$ cat config.mk
export PLATFORM = asap7
export DESIGN_NAME = stopwatch_disp_mux
export DESIGN_NICKNAME = d
export VERILOG_FILES = /design/src/rtl/stopwatch_disp_mux.sv
export SDC_FILE = /design/constraint.sdc
export NUM_CORES = 1
export LEC_CHECK = 0
export ABC_CLOCK_PERIOD_IN_PS = 310
export BUFFER_PORTS_ARGS = -buffer_cell BUFx4_ASAP7_75t_R
export CORE_MARGIN = 1
export CORE_UTILIZATION = 26
export CORNER = TC
export DETAILED_ROUTE_END_ITERATION = 16
export PLACE_DENSITY = 0.44
export SLEW_MARGIN = 40
export SYNTH_ARGS = -nofsm -noshare
export SYNTH_HDL_FRONTEND = slang
export SYNTH_SLANG_ARGS = --single-unit
$ cat constraint.sdc
# times in ps, capacitances in fF
create_clock -name clk -period 310 [get_ports clk]
set_clock_uncertainty 5 [all_clocks]
set_input_delay 15.5 -clock clk [delete_from_list [all_inputs] [get_ports clk]]
set_output_delay 15.5 -clock clk [all_outputs]
set_load 1 [all_outputs]
$ cat src/rtl/stopwatch_disp_mux.sv
// Scans four BCD digits onto a 4-digit common-anode 7-segment display; an/sseg/frame_tick lag q by one cycle.
// No backpressure: load is always accepted, held pending and applied to the display only at a frame boundary.
module stopwatch_disp_mux #(
  parameter int REFRESH_BITS = 18
) (
  input  logic       clk,
  input  logic       rst,
  input  logic [3:0] d3,
  input  logic [3:0] d2,
  input  logic [3:0] d1,
  input  logic [3:0] d0,
  input  logic [3:0] dp_in,
  input  logic       load,
  input  logic       blank_en,
  output logic [3:0] an,
  output logic [7:0] sseg,
  output logic       frame_tick
);

  localparam int RB = REFRESH_BITS;

  logic [RB-1:0]   q;
  logic [1:0]      sel;
  logic            last;
  logic [3:0][3:0] load_dat;
  logic [3:0][3:0] disp_dat;
  logic [3:0][3:0] pend_dat;
  logic [3:0]      disp_dp;
  logic [3:0]      pend_dp;
  logic            pend_vld;
  logic [3:0]      cur;
  logic [7:0]      seg_dat;
  logic            blank3;
  logic            blank2;
  logic            blank1;
  logic            slot_blank;
  logic [3:0]      an_nxt;
  logic [7:0]      sseg_nxt;

  assign sel      = q[RB-1:RB-2];
  assign last     = &q;
  assign load_dat = {d3, d2, d1, d0};
  assign cur      = disp_dat[sel];

  // Display registers only change on the last cycle of a frame so one frame never mixes old and new digits.
  always_ff @(posedge clk or negedge rst) begin
    if (!rst) begin
      q        <= '0;
      disp_dat <= '0;
      disp_dp  <= '0;
      pend_dat <= '0;
      pend_dp  <= '0;
      pend_vld <= 1'b0;
    end else begin
      q <= q + RB'(1);
      if (last) begin
        if (load) begin
          disp_dat <= load_dat;
          disp_dp  <= dp_in;
        end else if (pend_vld) begin
          disp_dat <= pend_dat;
          disp_dp  <= pend_dp;
        end
        pend_vld <= 1'b0;
      end else if (load) begin
        pend_dat <= load_dat;
        pend_dp  <= dp_in;
        pend_vld <= 1'b1;
      end
    end
  end

  always_comb begin
    case (cur)
      4'd0:    seg_dat = 8'hC0;
      4'd1:    seg_dat = 8'hF9;
      4'd2:    seg_dat = 8'hA4;
      4'd3:    seg_dat = 8'hB0;
      4'd4:    seg_dat = 8'h99;
      4'd5:    seg_dat = 8'h92;
      4'd6:    seg_dat = 8'h82;
      4'd7:    seg_dat = 8'hF8;
      4'd8:    seg_dat = 8'h80;
      4'd9:    seg_dat = 8'h90;
      default: seg_dat = 8'hBF;
    endcase
  end

  // Blanking chains down from the most significant digit; a non-zero (or invalid) code breaks the chain.
  assign blank3 = blank_en && (disp_dat[3] == 4'd0);
  assign blank2 = blank3 && (disp_dat[2] == 4'd0);
  assign blank1 = blank2 && (disp_dat[1] == 4'd0);

  always_comb begin
    case (sel)
      2'd3:    slot_blank = blank3;
      2'd2:    slot_blank = blank2;
      2'd1:    slot_blank = blank1;
      default: slot_blank = 1'b0;
    endcase
  end

  always_comb begin
    an_nxt   = ~(4'b0001 << sel);
    sseg_nxt = {~disp_dp[sel], seg_dat[6:0]};
    if (slot_blank) begin
      an_nxt   = 4'hF;
      sseg_nxt = 8'hFF;
    end
  end

  always_ff @(posedge clk or negedge rst) begin
    if (!rst) begin
      an         <= 4'hF;
      sseg       <= 8'hFF;
      frame_tick <= 1'b0;
    end else begin
      an         <= an_nxt;
      sseg       <= sseg_nxt;
      frame_tick <= last;
    end
  end

endmodule

$ cat asap7_excerpts/config.mk
# Excerpt of asap7/config.mk
# The design's config.mk overrides what is set with ?=.
export DONT_USE_CELLS          = *x1p*_ASAP7* *xp*_ASAP7*
export DONT_USE_CELLS          += SDF* ICG*
export IO_PLACER_H             ?= M4
export IO_PLACER_V             ?= M5
export MIN_ROUTING_LAYER       ?= M2
export MIN_CLK_ROUTING_LAYER   ?= M4
export MAX_ROUTING_LAYER       ?= M7
$ cat asap7_excerpts/tech.lef
# Excerpt of asap7/lef/asap7_tech_1x_201209.lef
LAYER M1
  TYPE ROUTING ;
  DIRECTION VERTICAL ;
  PITCH 0.036 ;
  WIDTH 0.018 ;
END M1
LAYER M2
  TYPE ROUTING ;
  DIRECTION HORIZONTAL ;
  WIDTH 0.018 ;
  PITCH 0.045 0.036 ;
END M2
LAYER M3
  TYPE ROUTING ;
  DIRECTION VERTICAL ;
  PITCH 0.036 ;
  WIDTH 0.018 ;
END M3
LAYER M4
  TYPE ROUTING ;
  DIRECTION HORIZONTAL ;
  PITCH 0.048 ;
  WIDTH 0.024 ;
END M4
LAYER M5
  TYPE ROUTING ;
  DIRECTION VERTICAL ;
  PITCH 0.048 ;
  WIDTH 0.024 ;
END M5
LAYER M6
  TYPE ROUTING ;
  DIRECTION HORIZONTAL ;
  PITCH 0.064 ;
  WIDTH 0.032 ;
END M6
LAYER M7
  TYPE ROUTING ;
  DIRECTION VERTICAL ;
  PITCH 0.064 ;
  WIDTH 0.032 ;
  TYPE ROUTING ;
  DIRECTION VERTICAL ;
END M7
# Excerpt of asap7/lef/asap7sc7p5t_28_R_1x_220121a.lef
SITE asap7sc7p5t
  CLASS CORE ;
  SIZE 0.054 BY 0.270 ;
END asap7sc7p5t
$ cat asap7_excerpts/setRC.tcl
# Excerpt of asap7/setRC.tcl
# Resistance in kohm and capacitance in fF, per um of wire. Final timing uses extracted values instead.
set_layer_rc -layer M2 -resistance 4.62311E-02 -capacitance 1.84542E-01
set_layer_rc -layer M3 -resistance 3.63251E-02 -capacitance 1.53955E-01
set_layer_rc -layer M4 -resistance 2.03083E-02 -capacitance 1.89434E-01
set_layer_rc -layer M5 -resistance 1.93005E-02 -capacitance 1.71593E-01
set_layer_rc -layer M6 -resistance 1.18619E-02 -capacitance 1.76146E-01
set_layer_rc -layer M7 -resistance 1.25311E-02 -capacitance 1.47030E-01
set_wire_rc -signal -resistance 3.23151E-02 -capacitance 1.73323E-01
set_wire_rc -clock -resistance 5.13971E-02 -capacitance 1.44549E-01
$ cat asap7_excerpts/cells.lib
/* Excerpt of the cell library that the flow read, with its values unchanged. Cells: for some kinds
   of gate, the type with the most total area after synthesis (run 1). It also covers part of the
   worst setup path after layout (run 1). Some of that path's arcs have their delay table, with only
   the index points near the path's slews and loads. Units and nominal conditions, the same in each
   file, are given once. Everything else is left out. */
/* asap7/lib/NLDM/asap7sc7p5t_AO_RVT_TT_nldm_211120.lib.gz */
library (asap7sc7p5t_AO_RVT_TT_nldm_211120) {
  delay_model : table_lookup;
  capacitive_load_unit (1,ff);
  leakage_power_unit : "1pW";
  time_unit : "1ps";
  voltage_unit : "1V";
  nom_temperature : 25;
  nom_voltage : 0.7;
  operating_conditions (PVT_0P7V_25C) {
    process : 1;
    temperature : 25;
    voltage : 0.7;
  }
  lu_table_template (delay_template_7x7_x1) {
    variable_1 : input_net_transition;
    variable_2 : total_output_net_capacitance;
  }
  cell (AO31x2_ASAP7_75t_R) {
    area : 0.23328;
    pin (Y) {
      direction : output;
      function : "(A1 * A2 * A3) + (B)";
      max_capacitance : 92.16;
      timing () {
        related_pin : "A1";
        timing_sense : positive_unate;
        timing_type : combinational;
        cell_rise (delay_template_7x7_x1) {
          index_1 ("20, 40");
          index_2 ("1.44, 2.88");
          values ( \
            "24.92, 28.5798", \
            "29.8125, 33.5195" \
          );
        }
      }
    }
    pin (A1) {
      direction : input;
      capacitance : 1.10756;
      rise_capacitance : 1.09548;
      fall_capacitance : 1.10756;
    }
    pin (A2) {
      direction : input;
      capacitance : 1.03094;
      rise_capacitance : 1.03094;
      fall_capacitance : 1.02899;
    }
    pin (A3) {
      direction : input;
      capacitance : 1.02065;
      rise_capacitance : 1.02065;
      fall_capacitance : 1.01781;
    }
    pin (B) {
      direction : input;
      capacitance : 0.911775;
      rise_capacitance : 0.911775;
      fall_capacitance : 0.910546;
    }
  }
}
/* asap7/lib/NLDM/asap7sc7p5t_INVBUF_RVT_TT_nldm_220122.lib.gz */
library (asap7sc7p5t_INVBUF_RVT_TT_nldm_211120) {
  lu_table_template (delay_template_7x7_x1) {
    variable_1 : input_net_transition;
    variable_2 : total_output_net_capacitance;
  }
  cell (BUFx3_ASAP7_75t_R) {
    area : 0.08748;
    pin (Y) {
      direction : output;
      function : "A";
      max_capacitance : 92.16;
      timing () {
        related_pin : "A";
        timing_sense : positive_unate;
        timing_type : combinational;
        cell_fall (delay_template_7x7_x1) {
          index_1 ("20, 40");
          index_2 ("1.44, 2.88, 5.76, 11.52");
          values ( \
            "22.0225, 24.2364, 27.9728, 34.4761", \
            "28.2286, 30.5576, 34.4179, 41.1153" \
          );
        }
      }
    }
    pin (A) {
      direction : input;
      capacitance : 0.62959;
      rise_capacitance : 0.62959;
      fall_capacitance : 0.629566;
    }
  }
  cell (BUFx6f_ASAP7_75t_R) {
    area : 0.1458;
    pin (Y) {
      direction : output;
      function : "A";
      max_capacitance : 184.32;
      timing () {
        related_pin : "A";
        timing_sense : positive_unate;
        timing_type : combinational;
        cell_rise (delay_template_7x7_x1) {
          index_1 ("10, 20");
          index_2 ("11.52, 23.04, 46.08, 92.16");
          values ( \
            "23.095, 31.0416, 46.5694, 77.4367", \
            "26.3731, 34.3126, 49.7557, 80.5637" \
          );
        }
      }
    }
    pin (A) {
      direction : input;
      capacitance : 1.20287;
      rise_capacitance : 1.20169;
      fall_capacitance : 1.20287;
    }
  }
}
/* asap7/lib/NLDM/asap7sc7p5t_OA_RVT_TT_nldm_211120.lib.gz */
library (asap7sc7p5t_OA_RVT_TT_nldm_211120) {
  lu_table_template (delay_template_7x7_x1) {
    variable_1 : input_net_transition;
    variable_2 : total_output_net_capacitance;
  }
  cell (OA211x2_ASAP7_75t_R) {
    area : 0.11664;
    leakage_power () {
      value : 158.446;
    }
    pin (Y) {
      direction : output;
      function : "(A1 * B * C) + (A2 * B * C)";
      max_capacitance : 92.16;
    }
    pin (A1) {
      direction : input;
      capacitance : 0.488092;
      rise_capacitance : 0.483123;
      fall_capacitance : 0.488092;
    }
    pin (A2) {
      direction : input;
      capacitance : 0.516908;
      rise_capacitance : 0.516651;
      fall_capacitance : 0.516908;
    }
    pin (B) {
      direction : input;
      capacitance : 0.393812;
      rise_capacitance : 0.393812;
      fall_capacitance : 0.387549;
    }
    pin (C) {
      direction : input;
      capacitance : 0.404454;
      rise_capacitance : 0.404454;
      fall_capacitance : 0.395856;
    }
  }
  cell (OA21x2_ASAP7_75t_R) {
    area : 0.10206;
    pin (Y) {
      direction : output;
      function : "(A1 * B) + (A2 * B)";
      max_capacitance : 92.16;
      timing () {
        related_pin : "A2";
        timing_sense : positive_unate;
        timing_type : combinational;
        cell_rise (delay_template_7x7_x1) {
          index_1 ("20, 40, 80, 160");
          index_2 ("1.44, 2.88, 5.76");
          values ( \
            "25.0815, 28.7889, 35.1427", \
            "30.4579, 34.2161, 40.6171", \
            "37.5219, 41.3087, 47.7612", \
            "46.9983, 50.9958, 57.5729" \
          );
        }
      }
    }
    pin (A1) {
      direction : input;
      capacitance : 0.554684;
      rise_capacitance : 0.547145;
      fall_capacitance : 0.554684;
    }
    pin (A2) {
      direction : input;
      capacitance : 0.584891;
      rise_capacitance : 0.583924;
      fall_capacitance : 0.584891;
    }
    pin (B) {
      direction : input;
      capacitance : 0.572654;
      rise_capacitance : 0.572654;
      fall_capacitance : 0.565111;
    }
  }
}
/* asap7/lib/NLDM/asap7sc7p5t_SEQ_RVT_TT_nldm_220123.lib */
library (asap7sc7p5t_SEQ_RVT_TT_nldm_220123) {
  lu_table_template (delay_template_7x7) {
    variable_1 : input_net_transition;
    variable_2 : total_output_net_capacitance;
  }
  cell (DFFASRHQNx1_ASAP7_75t_R) {
    area : 0.37908;
    leakage_power () {
      value : 288.555;
    }
    pin (QN) {
      direction : output;
      function : "IQN";
      max_capacitance : 46.08;
      timing () {
        related_pin : "CLK";
        timing_sense : non_unate;
        timing_type : rising_edge;
        cell_fall (delay_template_7x7) {
          index_1 ("20, 40");
          index_2 ("0.72, 1.44, 2.88, 5.76");
          values ( \
            "57.3852, 63.2169, 72.3062, 85.7377", \
            "63.0432, 68.8819, 77.9739, 91.4094" \
          );
        }
      }
    }
    pin (CLK) {
      direction : input;
      capacitance : 0.462899;
      rise_capacitance : 0.462899;
      fall_capacitance : 0.461096;
    }
    pin (D) {
      direction : input;
      capacitance : 0.561679;
      rise_capacitance : 0.561679;
      fall_capacitance : 0.558755;
    }
    pin (RESETN) {
      direction : input;
      capacitance : 0.73979;
      rise_capacitance : 0.73979;
      fall_capacitance : 0.737324;
    }
    pin (SETN) {
      direction : input;
      capacitance : 1.07945;
      rise_capacitance : 1.07724;
      fall_capacitance : 1.07945;
    }
    ff (IQN,IQNN) {
      clear : "!SETN";
      clocked_on : "CLK";
      next_state : "!D";
      preset : "!RESETN";
    }
  }
}
/* asap7/lib/NLDM/asap7sc7p5t_SIMPLE_RVT_TT_nldm_211120.lib.gz */
library (asap7sc7p5t_SIMPLE_RVT_TT_nldm_211120) {
  lu_table_template (delay_template_7x7_x1) {
    variable_1 : input_net_transition;
    variable_2 : total_output_net_capacitance;
  }
  cell (NAND2x1_ASAP7_75t_R) {
    area : 0.08748;
    leakage_power () {
      value : 91.2355;
    }
    pin (Y) {
      direction : output;
      function : "(!A) + (!B)";
      max_capacitance : 46.08;
    }
    pin (A) {
      direction : input;
      capacitance : 0.990183;
      rise_capacitance : 0.990183;
      fall_capacitance : 0.953971;
    }
    pin (B) {
      direction : input;
      capacitance : 0.990331;
      rise_capacitance : 0.988843;
      fall_capacitance : 0.990331;
    }
  }
  cell (NOR2x1_ASAP7_75t_R) {
    area : 0.08748;
    pin (Y) {
      direction : output;
      function : "(!A * !B)";
      max_capacitance : 46.08;
      timing () {
        related_pin : "A";
        timing_sense : negative_unate;
        timing_type : combinational;
        cell_rise (delay_template_7x7_x1) {
          index_1 ("10, 20");
          index_2 ("2.88, 5.76");
          values ( \
            "19.6124, 30.8605", \
            "22.4117, 33.688" \
          );
        }
      }
    }
    pin (A) {
      direction : input;
      capacitance : 1.00136;
      rise_capacitance : 0.963743;
      fall_capacitance : 1.00136;
    }
    pin (B) {
      direction : input;
      capacitance : 1.01718;
      rise_capacitance : 1.01718;
      fall_capacitance : 1.01471;
    }
  }
  cell (OR5x1_ASAP7_75t_R) {
    area : 0.11664;
    pin (Y) {
      direction : output;
      function : "(A) + (B) + (C) + (D) + (E)";
      max_capacitance : 46.08;
      timing () {
        related_pin : "E";
        timing_sense : positive_unate;
        timing_type : combinational;
        cell_fall (delay_template_7x7_x1) {
          index_1 ("20, 40");
          index_2 ("1.44, 2.88");
          values ( \
            "52.9409, 60.2208", \
            "56.1852, 63.4548" \
          );
        }
      }
    }
    pin (A) {
      direction : input;
      capacitance : 0.516661;
      rise_capacitance : 0.516661;
      fall_capacitance : 0.515297;
    }
    pin (B) {
      direction : input;
      capacitance : 0.469667;
      rise_capacitance : 0.458156;
      fall_capacitance : 0.469667;
    }
    pin (C) {
      direction : input;
      capacitance : 0.468006;
      rise_capacitance : 0.456165;
      fall_capacitance : 0.468006;
    }
    pin (D) {
      direction : input;
      capacitance : 0.468636;
      rise_capacitance : 0.457041;
      fall_capacitance : 0.468636;
    }
    pin (E) {
      direction : input;
      capacitance : 0.505944;
      rise_capacitance : 0.493509;
      fall_capacitance : 0.505944;
    }
  }
}
Word-level counts from Yosys, hierarchy flattened
Memory sizes are Yosys's and may differ from the RTL's.
Cells that the tools add are included.

storage, ports and cells
  output and inout port bits = 13
  memories = 1
  input bits = 24
  bits in registers = 72
  bits in read-only memories = 112
  word-level logic and storage cells = 49

operators by class
  reduce and logical (&&, ||, !) cells = 11
  magnitude comparators = 1
  bitwise gates (word level) = 3
  shift operators = 1
  $add $sub $neg = 1
  multiplexer cells = 13
  equal/unequal tests = 3

memory list
  name              depth  bits a word  rd ports  clocked after memory_dff  wr ports  line  text
  (name not given)  16     7            1         0                         0         74    case (cur)

operator list
  operator                                                                      count
  16-bit two-way mux                                                            2
  19-bit AND reduction                                                          1
  18-bit by 1-bit adder with 18-bit output, second input constant               1
  18-bit AND reduction                                                          1
  4-bit two-way mux                                                             4
  4-bit zero test                                                               3
  4-bit binary-select mux with 2-bit select                                     1
  8-bit two-way mux                                                             1
  2-bit equality test, second input constant                                    2
  4-bit inverter                                                                1
  2-bit nonzero test                                                            2
  1-bit by 2-bit << shifter with 4-bit output, first input constant             1
  1-bit logical AND                                                             3
  2-bit by 3-bit less-than comparator with 1-bit output, second input constant  1
  1-bit two-way mux                                                             3
  1-bit one-hot mux with 3 select lines                                         1
  1-bit binary-select mux with 2-bit select                                     1
  2-bit by 1-bit equality test with 1-bit output, second input constant         1
  1-bit inverter                                                                2
  2-bit AND reduction                                                           1

Longest topological paths before layout
Gate-level depths: netlist (run 1).

  word-level depth = 6
  mapped depth = 8
  gate-level depth less buffers = 5

Worst setup path after synthesis (run 1)
OpenSTA, ideal clock, no wires.

  kind = register -> register
  start = register q[1]
  end = register q[15]
  stages on the path, launching flop included = 8
  clock period less this slack = 310.8 ps
  library setup time = 18.9 ps
  data required time = 286.1 ps
  path buffers = 2
  setup slack = -0.8 ps
  arrival time = 287.0 ps
  path through = DFFASRHQNx1 OR5x1 BUFx6f OR3x1 BUFx6f OR3x1 OR2x2 XOR2x2

on the way
  cells in the longest elaborated chain, start to end = 1

RTL lines
  item                                      line  text
  from (decl)                               22    logic [RB-1:0] q;
  from (signal assigned)                    55    q <= q + RB'(1);
  18-bit by 1-bit adder with 18-bit output  55

No other way between the ends.
A chain may end at the register's enable or synchronous reset.

Worst setup path in the final report (run 1)
  start = register q[4]
  end = register pend_dat[10] in the netlist's numbering

on the way
  cells in the longest elaborated chain, start to end = 3

RTL lines
  item                                  line  text
  18-bit AND reduction                  41    assign last = &q;
  1-bit inverter (no source line)       n/a
  2-bit AND reduction (no source line)  n/a
  to (signal assigned)                  66    pend_dat <= load_dat;
  to (decl)                             27    logic [3:0][3:0] pend_dat;

No other way between the ends.

Use of the excerpt's cells after synthesis (run 1)
instances and area
  cell type                      count  total area (um^2)
  DFFASRHQNx1                    72     27.294
  NAND2x1                        52     4.549
  OA211x2                        29     3.383
  OA21x2                         23     2.347
  BUFx6f                         4      0.583
  NOR2x1                         5      0.437
  AO31x2                         1      0.233
  BUFx3                          2      0.175
  OR5x1                          1      0.117
  types not in the excerpt (21)  133    12.349
  total                          322    51.467

Worst setup path after layout (run 1), arc by arc
Loads are pin plus wire capacitance. Wire resistance can move a delay away from a plain table lookup.

launch
  kind = register -> register
  launch clock arrival = 63.6 ps

arc by arc
  cell type    pins       edge in and out  input wire delay (ps)  input transition (ps)  output load (fF)  arc delay (ps)
  DFFASRHQNx1  CLK to QN  rise to fall     0.0                    23.9                   1.75              66.2
  OR5x1        E to Y     fall to fall     0.1                    30.4                   1.59              55.3
  BUFx3        A to Y     fall to fall     0.2                    22.9                   4.26              26.8
  NOR2x1       A to Y     fall to rise     0.2                    14.9                   3.64              23.7
  AO31x2       A1 to Y    rise to rise     0.6                    38.5                   2.49              32.0
  BUFx6f       A to Y     rise to rise     0.4                    19.4                   24.33             27.4
  OA21x2       A2 to Y    rise to rise     13.7                   60.3                   0.66              32.0

at the end point
  arrival time = 342.3 ps
  data required time = 352.4 ps
  setup slack = 10.1 ps

==> metrics.csv, run 1 <==
stage;metric;value;unit
route;drtPass1Iterations;4;
final_layout;drive_gt1_share;41.5;%
clocking;cts_max_level;3;
floorplanning;initial_core_util;26.6;%
sta;relSlewSlack;48.4;%
power;ir_drop;2.25;mV
power;p_clk_share;42.9;%
sta;setup_ws;10.1;ps
yosys;syn_inst;322;
run_status;status;completed;
final_layout;postLayoutCellArea;67.1;µm²
yosys;synth_top_area_share;53.0;%
yosys;syn-cell-area;51.5;µm²
floorplanning;die_y;16.1;µm
power;combPwrFrac;11.0;%
worst_setup_path;cp.required;352;ps
global_route;overflow;0;
sta;holdWs;8.37;ps
floorplanning;die_area;258;µm²
sta;min_period;300;ps
yosys;synthArstFlopShare;100;%
power;intPower;347;µW
worst_setup_path;cp.arrival;342;ps
clocking;cts_tree;done;
floorplanning;die_x;16.1;µm
sta;hold_viol_final;0;
final_layout;insertedDiodeCount;0;
placed_design;placed_area;61.7;µm²
route;final_antenna_net_count;0;
sta;setup_tns;0;ps
final_layout;mostFrequentLayoutCells;DFFASRHQNx1 (72), TIEHIx1 (72), NAND2x1 (52), BUFx2 (47), BUFx4 (45);
final_layout;postLayoutCoreUtil;34.7;%
global_route;grt_pass1_wl;1.61;mm
worst_setup_path;startpoint;q[4];
clocking;clock-sinks;72;
yosys;synth_area_per_cell;0.160;µm²
power;p_sw;134;µW
route;vias;3449;
floorplanning;coreArea;193;µm²
clocking;cts-resized-gates;0;
worst_setup_path;r2r_start;q[4];
yosys;synth_seq_cells;72;
placed_design;gp_congestion;0.526;
yosys;synth_area_leaders;DFFASRHQNx1 (53%), NAND2x1 (8.8%), OA211x2 (6.6%), OA21x2 (4.6%), AOI21x1 (4.3%);
sta;setup_violations;0;
worst_setup_path;crit_buf_inv;2;
worst_setup_path;cp_slowest_cell;DFFASRHQNx1;
power;finalPower;481;µW
worst_setup_path;crit_chain;OR5x1, BUFx3, NOR2x1, AO31x2, BUFx6f, OA21x2;
sta;finalMaxSlewViolations;0;
yosys;yosysUniqueCellTypes;30;
yosys;ys.flop_type;DFFASRHQNx1;
clocking;clock_latency;64;ps
placed_design;pre_cts_ws;19.7;ps
route;drt-wirelength-per-cell;1.63;µm
worst_setup_path;worstSetupPathType;reg2reg;
power;switching_share;27.8;%
floorplanning;rows;51;
power;p_per_area;7170;nW/µm²
global_route;grt_util_all_layers;4.89;%
final_layout;stdcell_count;598;
final_layout;syn_to_final_growth;30.4;%
floorplanning;ioPinCount;37;
placed_design;dpl.hpwl;669;µm
worst_hold_path;hp-class;in2reg;
route;drt-initial-drc-count;80;
yosys;yosys.area.top_type;DFFASRHQNx1;
worst_setup_path;critPathMaxStageDelay;66;ps
sta;period_share;96.7;%
route;wirelength;973;µm
worst_hold_path;min_from;d3[1];
worst_setup_path;crit_path_end_kind;flop;
power;p_leak;55.6;nW
yosys;ys_seq_area_share;53.0;%
flow_run;drv_cap;0;
sta;rsz0062_at_grt;false;
worst_setup_path;critPathMaxFanout;26;
clocking;numCtsBuffers;9;
sta;fmax;3330;MHz
placed_design;port-buffer-count;36;
power;seq_power_share;46.1;%
final_layout;nets;515;
route;drc;0;
yosys;synth_warnings;1;
worst_setup_path;cp-start-kind;flop;
clocking;clkTransAtPathRegs;25;ps
route;viasPerCell;5.77;
clocking;clk_path_buf_depth;2;
sta;worst_slew_pin_slew;165;ps
placed_design;dp_cells;534;
global_route;grt_max_degree;37;
clocking;clockRootBuffer;BUFx4;
worst_setup_path;cp_top_family;simple AND/OR/NAND/NOR gates;
global_route;grt_pass1_vias;3193;
sequential cells by signal, indices dropped and copies added (netlist names):
| name | flops |
|---|---|
| sseg | 8 |
| pend_dat | 16 |
| disp_dp | 4 |
| disp_dat | 16 |
| q | 18 |
| pend_dp | 4 |
| an | 4 |
| pend_vld | 1 |
| frame_tick | 1 |
final cells by class:
cell class	instances	area (µm²)
clock buffers	13	1.68
clock inverters	3	0.248
fillers	970	126
inverters	29	1.27
multi-input cells	202	21.2
flip-flops and latches	72	27.3
well taps	102	2.97
tie cells	72	3.15
repair buffers	105	9.26
metal layers:
metal	up-vias	wire length [µm]	global-route usage [%]	part of all wire (%)
M2	1956	466	12.5	48
M4	31	49	1.40	5.0
M3	112	418	8.17	43
M5	0	39	2.24	4.0
M1	1350	-	-	-
M7	-	0	0	0
M6	0	0	0	0
power groups by stage:
stage | registers [mW] | logic [mW] | clock network (mW)
CTS | 0.222 | 0.0532 | 0.210
global placement | 0.228 | 0.0427 | 0
finish | 0.222 | 0.0529 | 0.206
global route | 0.222 | 0.0564 | 0.221
detailed placement | 0.228 | 0.0428 | 0
floorplan | 0.228 | 0.0258 | 0
final timing paths:
path	endpoint	slack [ps]	cells past startpoint
max	pend_dat[10]	10	6
min	pend_dat[13]	8	4
max reg2reg	pend_dat[10]	10	6
min reg2reg	pend_vld	52	1
max in group asynchronous	pend_dat[3]	185	6
min in group asynchronous	sseg[7]	15	5
worst register-to-register path, stage by stage (launching register included):
cell         delay (ps)
DFFASRHQNx1          66
OR5x1                55
BUFx3                27
NOR2x1               24
AO31x2               33
BUFx6f               28
OA21x2               46
what timing repair did:
item / in CTS / in global routing
hold endpoints to repair: 86 / 0
endpoints found under the setup margin: 0 / 3
setup buffers: 0 / 1
hold buffers: 47 / 0
cell families after synthesis:
group | share of synthesized area, %
and+or+nand+nor | 16.8
other | 0.0850
buffers and inverters | 5.64
xor gates and xnor gates | 4.05
AOI/OAI and AO/OA | 20.4
DFF | 53.0
synth_stat cells, drive strengths merged (5+ instances only):
library cell and number:
OR3 12, INV 29, NAND2 52, OR2 8, AND2 8, NOR2 5
OA211 29, BUF 18, OAI21 7, AO21 10, OA21 23, XOR2 9
DFFASRHQN 72, AOI21 19
Note: power is estimated with default switching activity, not from simulation.
==> run 2: changes to the inputs <==
--- a/config.mk
+++ b/config.mk
@@ -10,6 +10,8 @@
 export CORE_MARGIN = 1
 export CORE_UTILIZATION = 26
 export CORNER = TC
+export CTS_BUF_LIST = BUFx8_ASAP7_75t_R
+export CTS_CLUSTER_SIZE = 12
 export DETAILED_ROUTE_END_ITERATION = 16
 export PLACE_DENSITY = 0.44
 export SLEW_MARGIN = 40
==> metrics.csv, run 2 (synthesis results as in run 1) <==
stage;metric;value;unit;change
sta;min_period;298;ps;was 300 ps
worst_setup_path;crit_buf_inv;2;;unchanged
floorplanning;die_y;16.1;µm;unchanged
floorplanning;initial_core_util;26.6;%;unchanged
final_layout;insertedDiodeCount;0;;unchanged
worst_setup_path;cp_top_family;simple AND/OR/NAND/NOR gates;;unchanged
route;vias;3306;;was 3449
clocking;cts_hold_buffers;24;;was 47
clocking;numCtsBuffers;9;;unchanged
worst_setup_path;cp_slowest_cell;DFFASRHQNx1;;unchanged
global_route;grt_pass1_vias;3069;;was 3193
power;p_leak;54.4;nW;was 55.6 nW
worst_hold_path;hp-class;in2reg;;unchanged
floorplanning;rows;51;;unchanged
route;final_antenna_net_count;0;;unchanged
worst_setup_path;cp_num_cells;6;;unchanged
route;viasPerCell;5.76;;was 5.77
sta;setup_ws;12.0;ps;was 10.1 ps
worst_setup_path;critPathMaxStageDelay;66;ps;about the same
placed_design;pre_cts_ws;19.7;ps;unchanged
run_status;status;completed;;unchanged
worst_setup_path;cp-start-kind;flop;;unchanged
final_layout;nets;491;;was 515
placed_design;dp_cells;534;;unchanged
power;combPwrFrac;9.5;%;was 11.0%
global_route;grt_pass1_wl;1.55;mm;was 1.61 mm
sta;setup_tns;0;ps;unchanged
sta;finalMaxSlewViolations;0;;unchanged
clocking;cts_setup_buffers;0;;unchanged
clocking;clockRootBuffer;BUFx8;;was BUFx4
clocking;cts_max_level;3;;unchanged
global_route;overflow;0;;unchanged
worst_setup_path;cp.arrival;329;ps;was 342 ps
power;p_sw;135;µW;was 134 µW
floorplanning;die_x;16.1;µm;unchanged
worst_setup_path;startpoint;q[3];;was q[4]
clocking;clock-sinks;72;;unchanged
clocking;cts_tree;done;;unchanged
final_layout;fillers;951;;was 970
final_layout;syn_to_final_growth;27.6;%;was 30.4%
sta;relSlewSlack;53.1;%;was 48.4%
sta;hold_viol_final;0;;unchanged
power;p_per_area;7630;nW/µm²;was 7170 nW/µm²
final_layout;stdcell_count;574;;was 598
final_layout;multi_input_area;21.2;µm²;unchanged
sta;fmax;3360;MHz;was 3330 MHz
worst_setup_path;worstSetupPathType;reg2reg;;unchanged
placed_design;port-buffer-count;36;;unchanged
power;seq_power_share;44.5;%;was 46.1%
route;drt-wirelength-per-cell;1.63;µm;about the same
clocking;clock_latency;53;ps;was 64 ps
global_route;grt_max_degree;37;;unchanged
route;m2_length;447;µm;was 466 µm
floorplanning;die_area;258;µm²;unchanged
power;p_clk_share;46.0;%;was 42.9%
power;switching_share;27.0;%;was 27.8%
sta;holdWs;4.11;ps;was 8.37 ps
clocking;clkTransAtPathRegs;16;ps;was 25 ps
final_layout;largest_register_ffs;18;;unchanged
route;route.m3.wl;404;µm;was 418 µm
worst_setup_path;cp.required;341;ps;was 352 ps
final_layout;top_regs;q x18, disp_dat x16, pend_dat x16;;unchanged
route;drt-initial-drc-count;49;;was 80
clocking;cts-resized-gates;0;;unchanged
power;ir_drop;1.98;mV;was 2.25 mV
worst_setup_path;endpoint;pend_dat[10];;unchanged
route;drc;0;;unchanged
sta;worst_slew_pin_slew;150;ps;was 165 ps
final_layout;drive_gt1_share;38.6;%;was 41.5%
clocking;clk_path_buf_depth;2;;unchanged
route;drtPass1Iterations;3;;was 4
route;wirelength;936;µm;was 973 µm
power;intPower;366;µW;was 347 µW
final_layout;postLayoutCoreUtil;34.0;%;was 34.7%
final_layout;max_flop_register;q;;unchanged
route;m4_length;44;µm;was 49 µm
floorplanning;coreArea;193;µm²;unchanged
sta;period_share;96.1;%;was 96.7%
worst_setup_path;crit_path_end_kind;flop;;unchanged
sta;rsz0062_at_grt;false;;unchanged
global_route;grt_util_all_layers;4.71;%;was 4.89%
flow_run;drv_cap;0;;unchanged
final_layout;mostFrequentLayoutCells;DFFASRHQNx1 (72), TIEHIx1 (72), NAND2x1 (52), BUFx4 (36);;was DFFASRHQNx1 (72), TIEHIx1 (72), NAND2x1 (52), BUFx2 (47), BUFx4 (45)
placed_design;gp_congestion;0.526;;unchanged
worst_setup_path;critPathMaxFanout;26;;unchanged
floorplanning;ioPinCount;37;;unchanged
placed_design;dpl.hpwl;669;µm;unchanged
final_layout;regArea;27.3;µm²;unchanged
worst_setup_path;regToRegSetupSlack;12;ps;was 10 ps
worst_setup_path;regToRegEndpoint;pend_dat[10];;unchanged
route;highest_layer;M5;;unchanged
worst_setup_path;r2r_start;q[3];;was q[4]
sta;setup_violations;0;;unchanged
worst_setup_path;crit_chain;OR5x1, BUFx3, NOR2x1, AO31x2, BUFx6f, OA21x2;;unchanged
worst_setup_path;reg2reg_depth;6;;unchanged
-- run 2: worst min path at each step --
stage	slack, ps	end	depth (start not counted)	startpoint
global placement	40	pend_dat[6]	1	rst
global route	0.8	pend_dat[5]	3	d1[1]
CTS	2	pend_dat[5]	3	d1[1]
finish	4	pend_dat[5]	3	d1[1]
floorplan	-16	an[0]	0	rst
detailed placement	40	pend_dat[1]	1	rst
-- run 2: cell type report --
type / instances / area share, %
clock inverters: 5 / 0.555
clock buffers: 11 / 2.93
repair buffers: 81 / 11.4
flip-flops and latches: 72 / 41.5
well taps: 102 / 4.53
multi-input cells: 202 / 32.3
tie cells: 72 / 4.79
inverters: 29 / 1.93
-- run 2: routing by layer --
layer	vias to the layer above	track usage [%]
M1	1302	-
M2	1866	11.9
M3	107	7.87
M4	31	1.36
M5	0	2.28
M6	0	0
M7	-	0
-- run 2: per-stage QoR --
step	power [mW]	cell area (µm²)
after floorplan	0.253	54.6
after global placement	0.271	61.7
after detailed placement	0.271	61.7
after CTS	0.507	65.7
after global routing	0.520	65.7
final	0.501	65.7
-- run 2: worst min-delay path: stages --
cell,delay (ps)
BUFx2,15
BUFx4,24
OA21x2,23
-- run 2: power groups by stage --
stage | Combinational [mW] | Clock [mW] | Sequential [mW]
after floorplan | 0.0258 | 0 | 0.228
after global placement | 0.0427 | 0 | 0.228
after detailed placement | 0.0428 | 0 | 0.228
after CTS | 0.0481 | 0.236 | 0.223
after global routing | 0.0511 | 0.245 | 0.223
final | 0.0478 | 0.230 | 0.223
